`src/rtl/mc_pi_pkg.sv`:
```
// Shared definitions for the Monte Carlo pi estimator datapath.
package mc_pi_pkg;

    typedef enum logic [1:0] {
        IDLE = 2'd0,
        RUN  = 2'd1,
        DONE = 2'd2
    } state_t;

    // Defaults shared with the upstream square/add stage
    localparam int unsigned DEF_SUM_W  = 10;
    localparam int unsigned DEF_THRESH = 256;
    localparam int unsigned DEF_LOG_N  = 8;

    // Fractional bits of the pi estimate (Q2.6)
    localparam int unsigned PI_FRAC = 6;

endpackage

```
`src/rtl/mc_pi_scale.sv`:
```
// Hit count to Q2.6 pi estimate: 4*hits/N in PI_FRAC fractional bits, saturated to 8 bits.
module mc_pi_scale
    import mc_pi_pkg::*;
#(
    parameter int unsigned LOG_N = DEF_LOG_N,
    parameter int unsigned CNT_W = LOG_N + 1
) (
    input  logic [CNT_W-1:0] hits,
    output logic [7:0]       pi_q
);

    // Multiply by 4 (two integer bits) plus the fraction, then divide by N
    localparam int unsigned SHIFT = PI_FRAC + 2;

    logic [CNT_W+7:0] scaled;

    // Shift-and-saturate; hits == N yields 256 which clamps to 255
    always_comb begin
        scaled = ((CNT_W+8)'(hits) << SHIFT) >> LOG_N;
        if (scaled > (CNT_W+8)'(8'hFF)) begin
            pi_q = 8'hFF;
        end else begin
            pi_q = scaled[7:0];
        end
    end

endmodule

```
`src/rtl/mc_pi_accumulator.sv`:
```
// Windowed hit counter for the Monte Carlo pi estimator with registered result.
module mc_pi_accumulator
    import mc_pi_pkg::*;
#(
    parameter int unsigned SUM_W  = DEF_SUM_W,
    parameter int unsigned THRESH = DEF_THRESH,
    parameter int unsigned LOG_N  = DEF_LOG_N,
    parameter int unsigned CNT_W  = LOG_N + 1
) (
    input  logic             clk,
    input  logic             rst_n,
    input  logic             start,
    input  logic             sample_valid,
    input  logic [SUM_W-1:0] sample_sum,
    input  logic             result_ack,
    output logic             busy,
    output logic             result_valid,
    output logic [CNT_W-1:0] result_hits,
    output logic [7:0]       pi_q,
    output logic             overrun
);

    localparam logic [CNT_W-1:0] LAST_IDX = CNT_W'((1 << LOG_N) - 1);

    state_t           state;
    state_t           state_next;
    logic [CNT_W-1:0] sample_cnt;
    logic [CNT_W-1:0] hit_cnt;
    logic [CNT_W-1:0] hit_total;
    logic [7:0]       pi_next;
    logic             is_hit;
    logic             restart;
    logic             accept;
    logic             last;
    logic             ovr_set;

    // Hit classification and running total including the current sample
    always_comb begin
        is_hit    = (32'(sample_sum) < THRESH);
        hit_total = hit_cnt + CNT_W'(is_hit);
    end

    mc_pi_scale #(
        .LOG_N (LOG_N),
        .CNT_W (CNT_W)
    ) u_scale (
        .hits (hit_total),
        .pi_q (pi_next)
    );

    // State register
    always_ff @(posedge clk or negedge rst_n) begin
        if (!rst_n) begin
            state <= IDLE;
        end else begin
            state <= state_next;
        end
    end

    // Next-state and datapath control decode
    always_comb begin
        state_next = state;
        restart    = 1'b0;
        accept     = 1'b0;
        last       = 1'b0;
        ovr_set    = 1'b0;
        case (state)
            IDLE: begin
                if (start) begin
                    state_next = RUN;
                    restart    = 1'b1;
                end else if (sample_valid) begin
                    ovr_set = 1'b1;
                end
            end
            RUN: begin
                if (start) begin
                    restart = 1'b1;
                end else if (sample_valid) begin
                    accept = 1'b1;
                    if (sample_cnt == LAST_IDX) begin
                        last       = 1'b1;
                        state_next = DONE;
                    end
                end
            end
            DONE: begin
                if (result_ack && start) begin
                    state_next = RUN;
                    restart    = 1'b1;
                end else begin
                    if (result_ack) begin
                        state_next = IDLE;
                    end
                    if (sample_valid) begin
                        ovr_set = 1'b1;
                    end
                end
            end
            default: state_next = IDLE;
        endcase
    end

    // Sample and hit counters; cleared on every accepted start
    always_ff @(posedge clk or negedge rst_n) begin
        if (!rst_n) begin
            sample_cnt <= '0;
            hit_cnt    <= '0;
        end else if (restart) begin
            sample_cnt <= '0;
            hit_cnt    <= '0;
        end else if (accept) begin
            sample_cnt <= sample_cnt + 1'b1;
            hit_cnt    <= hit_total;
        end
    end

    // Result capture on the final sample of the window
    always_ff @(posedge clk or negedge rst_n) begin
        if (!rst_n) begin
            result_hits <= '0;
            pi_q        <= '0;
        end else if (last) begin
            result_hits <= hit_total;
            pi_q        <= pi_next;
        end
    end

    // Sticky overrun flag for samples dropped outside RUN
    always_ff @(posedge clk or negedge rst_n) begin
        if (!rst_n) begin
            overrun <= 1'b0;
        end else if (restart) begin
            overrun <= 1'b0;
        end else if (ovr_set) begin
            overrun <= 1'b1;
        end
    end

    // Status outputs decoded from the state register only
    always_comb begin
        busy         = (state == RUN);
        result_valid = (state == DONE);
    end

endmodule
```
`config.mk`:
```
export PLATFORM = ihp-sg13g2
export DESIGN_NAME = mc_pi_accumulator
export DESIGN_NICKNAME = d
export VERILOG_FILES = /design/src/rtl/mc_pi_pkg.sv /design/src/rtl/mc_pi_scale.sv /design/src/rtl/mc_pi_accumulator.sv
export SDC_FILE = /design/constraint.sdc
export NUM_CORES = 1
export LEC_CHECK = 0
export CAP_MARGIN = 20
export CELL_PAD_IN_SITES_DETAIL_PLACEMENT = 1
export CELL_PAD_IN_SITES_GLOBAL_PLACEMENT = 1
export CORE_MARGIN = 20
export CORE_UTILIZATION = 50
export CTS_CLUSTER_SIZE = 7
export DETAILED_ROUTE_END_ITERATION = 10
export DONT_BUFFER_PORTS = 1
export PLACE_DENSITY = 0.83
export SKIP_LAST_GASP = 1
export SLEW_MARGIN = 20
export SYNTH_ARGS = -nofsm -noshare
export SYNTH_HDL_FRONTEND = slang
export SYNTH_SLANG_ARGS = --single-unit
```
`constraint.sdc`:
```
create_clock -name clk -period 2.5 [get_ports clk]
set_input_delay 0.125 -clock clk [delete_from_list [all_inputs] [get_ports clk]]
set_output_delay 0.125 -clock clk [all_outputs]
set_load 0.005 [all_outputs]
```
======== Word level (Yosys, flattened, before mapping) ========
Index checks and enable logic that the tools add are counted.
word-level totals
  bits in registers ....................... 38
  input bits .............................. 15
  output and inout bits ................... 20
  word-level logic and storage cells ...... 50
operators by class
  add/sub/neg operators ................... 2
  order comparisons ....................... 2
  eq/ne operators ......................... 8
  muxes and demuxes ....................... 26
  reductions and logical operators ........ 6
operators by type and width
  cell                 number
  $mux 9               4
  $mux 1               12
  $mux 2               6
  $lt 10x9->1 const B  1
  $add 9x1->9          1
  $add 9x1->9 const B  1
  $eq 9x8->1 const B   1
  $gt 9x8->1 const B   1
  $mux 8               1
  $ne 2x2->1 const B   3
  $pmux 2 s3           1
  $reduce_and 5->1     1
  $pmux 1 s2           2
  $reduce_bool 2->1    2
  $ne 3x2->1 const B   1
  $eq 2x1->1 const B   1
  $eq 2x2->1 const B   1
  $logic_not 2->1      1
  $ne 2x1->1 const B   1
  $reduce_or 2->1      1
  $logic_and 1x1->1    1

======== Longest topological paths before layout ========
Gate-level depths: netlist of run 1.
  word-level depth ........................ 5
  gate-level depth with buffers ........... 8
  mapped depth without buffers ............ 5

======== Modules after synthesis ========
Synthesis of run 1 repeated with hierarchy kept, for this count alone.
second synthesis, totals
  cell total of the unflattened synthesis .. 169
  area total of the unflattened synthesis .. 3420.1 µm²
modules (own cells, without submodules)
  module             times used  cells an instance  area an instance (µm²)  sequential area each (µm²)
  mc_pi_accumulator  1           161                3347.6                  1861.6
  mc_pi_scale        1           8                  72.6                    0.0

======== Worst setup path before layout of run 1 ========
No wires, ideal clock.
  path type ............................... register to register
  from .................................... register hit_cnt[1]
  to ...................................... register pi_q[0]
  setup time .............................. 134 ps
  data arrival time ....................... 1040 ps
  required time ........................... 2366 ps
  path slack .............................. 1326 ps
  stages on the path, launching flop included .. 6
  buffers on the path ..................... 0
  clock period less this slack ............ 1174 ps
  cells stage by stage .................... dfrbpq_1 > nand2_1 > nor4_2 > nand2b_2 > xor2_1 > a21oi_1
between the ends
  word-level cells in the longest chain between the ends .. 3
ends and longest elaborated chain
  item                      RTL line                  source
  start: declaration        mc_pi_accumulator.sv:28   logic [CNT_W-1:0] hit_cnt;
  start signal: assignment  mc_pi_accumulator.sv:114  hit_cnt <= hit_total;
  $add 9x1->9               mc_pi_accumulator.sv:40   hit_total = hit_cnt + CNT_W'(is_hit);
  $gt 9x8->1                mc_pi_scale.sv:20         if (scaled > (CNT_W+8)'(8'hFF)) begin
  $mux 8                    mc_pi_scale.sv:20
  end signal: assignment    mc_pi_accumulator.sv:125  pi_q <= pi_next;
  end: declaration          mc_pi_accumulator.sv:19   output logic [7:0] pi_q,
No other way between the ends.
A chain may end at the register's enable or synchronous reset.

======== Final worst setup path of run 1 ========
  from .................................... register sample_cnt[1]
  to ...................................... register pi_q[0]
between the ends
  word-level cells in the longest chain between the ends .. 5
ends and longest elaborated chain
  item                      RTL line                  source
  start: declaration        mc_pi_accumulator.sv:27   logic [CNT_W-1:0] sample_cnt;
  start signal: assignment  mc_pi_accumulator.sv:113  sample_cnt <= sample_cnt + 1'b1;
  $eq 9x8->1                mc_pi_accumulator.sv:81   if (sample_cnt == LAST_IDX) begin
  $mux 1                    mc_pi_accumulator.sv:81
  $mux 1                    mc_pi_accumulator.sv:79   end else if (sample_valid) begin
  $mux 1                    mc_pi_accumulator.sv:77   if (start) begin
  $mux 1                    mc_pi_accumulator.sv:67   case (state)
No other way between the ends.

==> impl_metrics.yaml, run 1 <==
global_route:
  grt_max_degree: 39
  grt_usage: 0.0548
  grt_pass1_vias: 1448
  grt_pass1_wl_um: 8960
  antenna_found_initial: 0
  grt-ovfl-total: 0
cts:
  clockBufferDepth: 2
  cts.sinks: 38
  cts_resized: 0
  clk_latency_ps: 220
  cts_inserted_buffers: 9
  cts_tree: "done"
  clk_pin_slew_worst_paths_ps: 40
  cts_max_level: 3
  root_buffer: "buf_4"
  cts_setup_buffers: 0
pwr:
  switching_share: 0.135
  leakagePower_nw: 178
  power_frac_comb: 0.020
  max-vdd-ir-drop_mv: 2.72
  clkPwrFrac: 0.241
  p_int_mw: 0.965
  p_total_mw: 1.12
  p_seq_frac: 0.740
  power_density_nw_per_um2: 314
  switching_power_mw: 0.151
cells_and_area:
  drive_gt1_frac: 0.0664
  layout.cells.non_filler: 211
  fin_nets: 226
  postLayoutCellArea_sq_um: 3550
  fin_util: 0.545
  n_antenna_cell: 0
  syn2layout_area_growth_pct: 4.94
setup_path:
  cp_data_arrival_time_ps: 1680
  setup.worst_path.start: "sample_cnt[1]$_DFFE_PN0P_"
  cp_slowest_stage_delay_ps: 330
  endpoint_kind: "flip-flop"
  cp_max_fo: 8
  r2r_slack_ps: 910
  critPathSlowestCell: "nand3_1"
  worstReg2RegStart: "sample_cnt[1]$_DFFE_PN0P_"
  rr_worst_depth: 7
  start_kind: "flip-flop"
  crit_chain: "nand2_1 -> nor3_1 -> nand3_1 -> buf_1 -> buf_1 -> nor2_1 -> a21oi_1"
  timing.critical_path.to: "pi_q[0]$_DFFE_PN0P_"
  cp.required_ps: 2580
  r2r_end: "pi_q[0]$_DFFE_PN0P_"
  cp_common_cell: "buf_1"
  crit_type: "reg -> reg"
placement:
  dpl.hpwl_um: 4160
  placed_area_sq_um: 3390
  dp.cells: 199
  port_buffers: 0
  place_congestion: 0.478
  dpl_worst_slack_ps: 909
route:
  dr.pass1.iters: 4
  drc_errors: 0
  avgRoutedWirePerCell_um: 26.8
  detail-route-antenna-nets: 0
  dr_total_vias: 1364
  dr.first_iter.drc_count: 45
  postRouteWirelength_um: 5650
  vias_per_cell: 6.46
yosys:
  ys_seq_elements: 38
  syn_inst: 197
  syn-num-nets: 212
  synth_common_cells: "dfrbpq_1, nand2_1, o21ai_1"
  seq_area_frac_synth: 0.550
  synth.top_cell.area_share: 0.550
  synth_warnings: 1
  synth_top_area_cell: "dfrbpq_1"
  synth_most_common_cell: "dfrbpq_1"
  ys_types: 26
  yosys-top-cells-area: "dfrbpq_1, o21ai_1, nand2_1"
  syn_avg_cell_area_sq_um: 17.2
  mappedNetlistArea_sq_um: 3380
  ys.flop_type: "dfrbpq_1"
timing:
  hold-worst-slack_ps: 6.73
  drv_fanout: 0
  post-route-min-period_ps: 1590
  setup_viol: 0
  period_share: 0.637
  fmax_mhz: 628
  rsz0062_at_grt: "false"
  relSlewSlack: 0.830
  slew_viol_final: 0
  tightest_slew_ps: 427
  report.final.hold_viol_count: 0
  layout_setup_ws_ps: 907
  setup_tns_ps: 0
  skew_ps: 4.26
die:
  die-area_sq_um: 14900
  rows: 21
  core_area_sq_um: 6520
  io_pins: 35
  die_w_um: 122
  initial_core_util: 0.519
  tapCellCount: 0
  die_h_um: 122
outcome:
  run_status: "completed"
run:
  maxCapViolations: 0
min_path:
  worstHoldPathType: "in -> async"
[timing repair]
| item | 4_1_cts | 5_1_grt |
|---|---|---|
| endpoints found under the setup margin | 0 | 0 |
| hold buffers | 0 | 1 |
| hold endpoints to repair | 0 | 3 |
[kinds of logic after synthesis]
kind of cell | share of synthesized area
compound gates | 0.116
flops | 0.550
simple gates | 0.217
xor+xnor | 0.0773
mux | 0.0107
buf+inv | 0.0290
[layer usage]
layer | part of all wire | global-route usage | vias to the layer above | routed length (um)
Metal1 | - | - | 721 | -
Metal2 | 0.53 | 0.139 | 639 | 2980
Metal3 | 0.47 | 0.0864 | 4 | 2640
Metal4 | 0.0043 | 0 | 0 | 24
Metal5 | 0 | 0 | - | 0
[worst min path at each step]
stage               startpoint                   endpoint  slack [ps]  cells after the start
floorplan                rst_n     hit_cnt[0]$_DFFE_PN0P_         220                      0
global placement         rst_n  sample_cnt[3]$_DFFE_PN0P_         240                      0
detailed placement       rst_n  sample_cnt[3]$_DFFE_PN0P_         240                      0
CTS                      rst_n  sample_cnt[3]$_DFFE_PN0P_          20                      0
global route             rst_n  sample_cnt[0]$_DFFE_PN0P_           6                      0
finish                   rst_n  sample_cnt[4]$_DFFE_PN0P_           7                      0
[state kept, by name, summed over array words and instances, names as in the netlist]
signal       cells
pi_q             8
sample_cnt       9
state            2
overrun          1
result_hits      9
hit_cnt          9
[area by class of cell]
| type | count | area (sq um) |
|---|---|---|
| Clock buffer | 9 | 131 |
| Clock inverter | 2 | 10.9 |
| Fill cell | 444 | 2970 |
| Inverter | 5 | 27.2 |
| Multi-Input combinational cell | 145 | 1420 |
| Sequential cell | 38 | 1860 |
| Timing Repair Buffer | 12 | 96.2 |
[worst max-delay path, delay by kind of cell (launching register included)]
family	cells	cell delay, ps
AOI/OAI and AO/OA	1	70
DFF	1	220
buffers and inverters	2	370
and+or+nand+nor	4	810
[layout by cell type, fill, tap and decap left out, drive strengths merged]
cell	n
a21o	8
a21oi	9
and3	1
buf	20
dfrbpq	38
dlygate4sd3	1
inv	7
mux2	2
nand2	25
nand2b	3
nand3	8
nand3b	1
nand4	4
nor2	20
nor2b	13
nor3	6
nor4	2
o21ai	23
or2	2
xnor2	7
xor2	11
[power groups by stage]
stage	Sequential (mW)	Clock, mW	Combinational [mW]
2_1_floorplan	0.834	0	0.0157
5_1_grt	0.824	0.295	0.0246
4_1_cts	0.824	0.275	0.0209
3_3_place_gp	0.834	0	0.0200
6_report	0.825	0.268	0.0221
3_5_place_dp	0.835	0	0.0207
Power figures use the tool's default switching activity.
==> run 2, diff against run 1 <==
--- a/config.mk
+++ b/config.mk
@@ -9,11 +9,11 @@
 export CELL_PAD_IN_SITES_DETAIL_PLACEMENT = 1
 export CELL_PAD_IN_SITES_GLOBAL_PLACEMENT = 1
 export CORE_MARGIN = 20
-export CORE_UTILIZATION = 50
+export CORE_UTILIZATION = 44
 export CTS_CLUSTER_SIZE = 7
 export DETAILED_ROUTE_END_ITERATION = 10
 export DONT_BUFFER_PORTS = 1
-export PLACE_DENSITY = 0.83
+export PLACE_DENSITY = 0.77
 export SKIP_LAST_GASP = 1
 export SLEW_MARGIN = 20
 export SYNTH_ARGS = -nofsm -noshare
==> constraint.sdc (replaced) <==
create_clock -name clk -period 1.45 [get_ports clk]
set_input_delay 0.0725 -clock clk [delete_from_list [all_inputs] [get_ports clk]]
set_output_delay 0.0725 -clock clk [all_outputs]
set_load 0.005 [all_outputs]
==> impl_metrics.yaml, run 2 (synthesis results as in run 1) <==
cells_and_area:
  layout_commonest_cell: "dfrbpq_1"
  n_antenna_cell: 0
  fin_nets: 240
  syn2layout_area_growth_pct: 8.53
  postLayoutCellArea_sq_um: 3670
  mostFrequentLayoutCells: "dfrbpq_1, nand2_1, o21ai_1"
  top_regs: "hit_cnt x9, result_hits x9, sample_cnt x9"
  drive_gt1_frac: 0.0667
  fin_util: 0.505
die:
  rows: 22
  core_area_sq_um: 7260
  die_w_um: 128
  io_pins: 35
  die_h_um: 128
  tapCellCount: 0
  initial_core_util: 0.466
  die-area_sq_um: 16300
outcome:
  run_status: "completed"
timing:
  rsz0062_at_grt: "false"
  post-route-min-period_ps: 1280
  relSlewSlack: 0.845
  hold-worst-slack_ps: 34.5
  report.final.hold_viol_count: 0
  setup_viol: 0
  tightest_slew_ps: 388
  period_share: 0.886
  fmax_mhz: 779
  setup_tns_ps: 0
  drv_fanout: 0
  slew_viol_final: 0
  skew_ps: 6.60
min_path:
  worstHoldPathType: "in -> reg"
route:
  dr.first_iter.drc_count: 60
  dr.pass1.iters: 4
  postRouteWirelength_um: 6050
  avgRoutedWirePerCell_um: 26.9
  dr_total_vias: 1445
  detail-route-antenna-nets: 0
  vias_per_cell: 6.42
  drc_errors: 0
setup_path:
  rr_worst_depth: 7
  r2r_end: "pi_q[4]$_DFFE_PN0P_"
  cp.required_ps: 1540
  worstReg2RegStart: "state[0]$_DFFE_PN0P_"
  crit_type: "reg -> reg"
  r2r_slack_ps: 170
  start_kind: "flip-flop"
  cp_max_fo: 8
  endpoint_kind: "flip-flop"
  cp_data_arrival_time_ps: 1370
  timing.critical_path.to: "pi_q[4]$_DFFE_PN0P_"
  setup.worst_path.start: "state[0]$_DFFE_PN0P_"
global_route:
  grt_max_degree: 39
  grt_pass1_wl_um: 9690
  grt-ovfl-total: 0
  grt_pass1_vias: 1550
  antenna_found_initial: 0
  grt_usage: 0.0535
cts:
  cts.sinks: 38
  root_buffer: "buf_4"
  cts_inserted_buffers: 9
  cts_max_level: 3
  cts_tree: "done"
  clockBufferDepth: 2
  cts_setup_buffers: 0
  clk_latency_ps: 220
  clk_pin_slew_worst_paths_ps: 40
placement:
  place_congestion: 0.470
  placed_area_sq_um: 3440
  port_buffers: 0
  dpl.hpwl_um: 4400
pwr:
  max-vdd-ir-drop_mv: 2.50
  leakagePower_nw: 215
  power_density_nw_per_um2: 531
run:
  maxCapViolations: 0
==> run 2: worst min-delay path by stage <==
stage	start	end	slack, ps	cells past startpoint
CTS	sample_valid	state[0]$_DFFE_PN0P_	30	2
global route	sample_valid	state[0]$_DFFE_PN0P_	30	2
finish	sample_valid	state[0]$_DFFE_PN0P_	30	2
detailed placement	rst_n	sample_cnt[1]$_DFFE_PN0P_	190	0
global placement	rst_n	sample_cnt[3]$_DFFE_PN0P_	190	0
floorplan	rst_n	hit_cnt[0]$_DFFE_PN0P_	170	0
==> run 2: metrics by stage <==
step / std cells / setup WS (ps) / total power, mW
3_3_place_gp: 205 / 205 / 1.47
2_1_floorplan: 197 / 276 / 1.47
3_5_place_dp: 205 / 180 / 1.48
6_report: 225 / 166 / 1.95
4_1_cts: 219 / 136 / 1.95
5_1_grt: 225 / 11.8 / 2.00
==> run 2: what timing repair did <==
item,CTS,global route
endpoints found under the hold margin,40,0
resized for setup,0,0
hold buffers,3,0
endpoints found under the setup margin,0,0
==> run 2: cell type report <==
| class | count | area, sq um |
|---|---|---|
| Clock buffer | 9 | 131 |
| Clock inverter | 2 | 10.9 |
| Fill cell | 495 | 3590 |
| Inverter | 5 | 27.2 |
| Multi-Input combinational cell | 145 | 1420 |
| Sequential cell | 38 | 1860 |
| Timing Repair Buffer | 26 | 218 |
==> run 2: layer usage <==
metal,GRT usage,vias to the layer above,routed length [um]
Metal5,0,-,0
Metal4,0,0,13
Metal3,0.0811,5,2660
Metal2,0.140,691,3370
Metal1,-,749,-
==> run 2: power breakdown <==
part	internal, mW	switching, mW	total, mW
logic	0.0201	0.0388	0.0588
clock network	0.231	0.236	0.467
registers	1.42	0.00469	1.42
total	1.67	0.279	1.95
==> run 2: critical path, cell delays in order, from the launching register on <==
cell and delay, ps:
dfrbpq_1 210, nor2b_2 160, and3_1 220, nand3_1 110
buf_2 140, buf_1 150, nor2b_1 90, a21oi_1 70
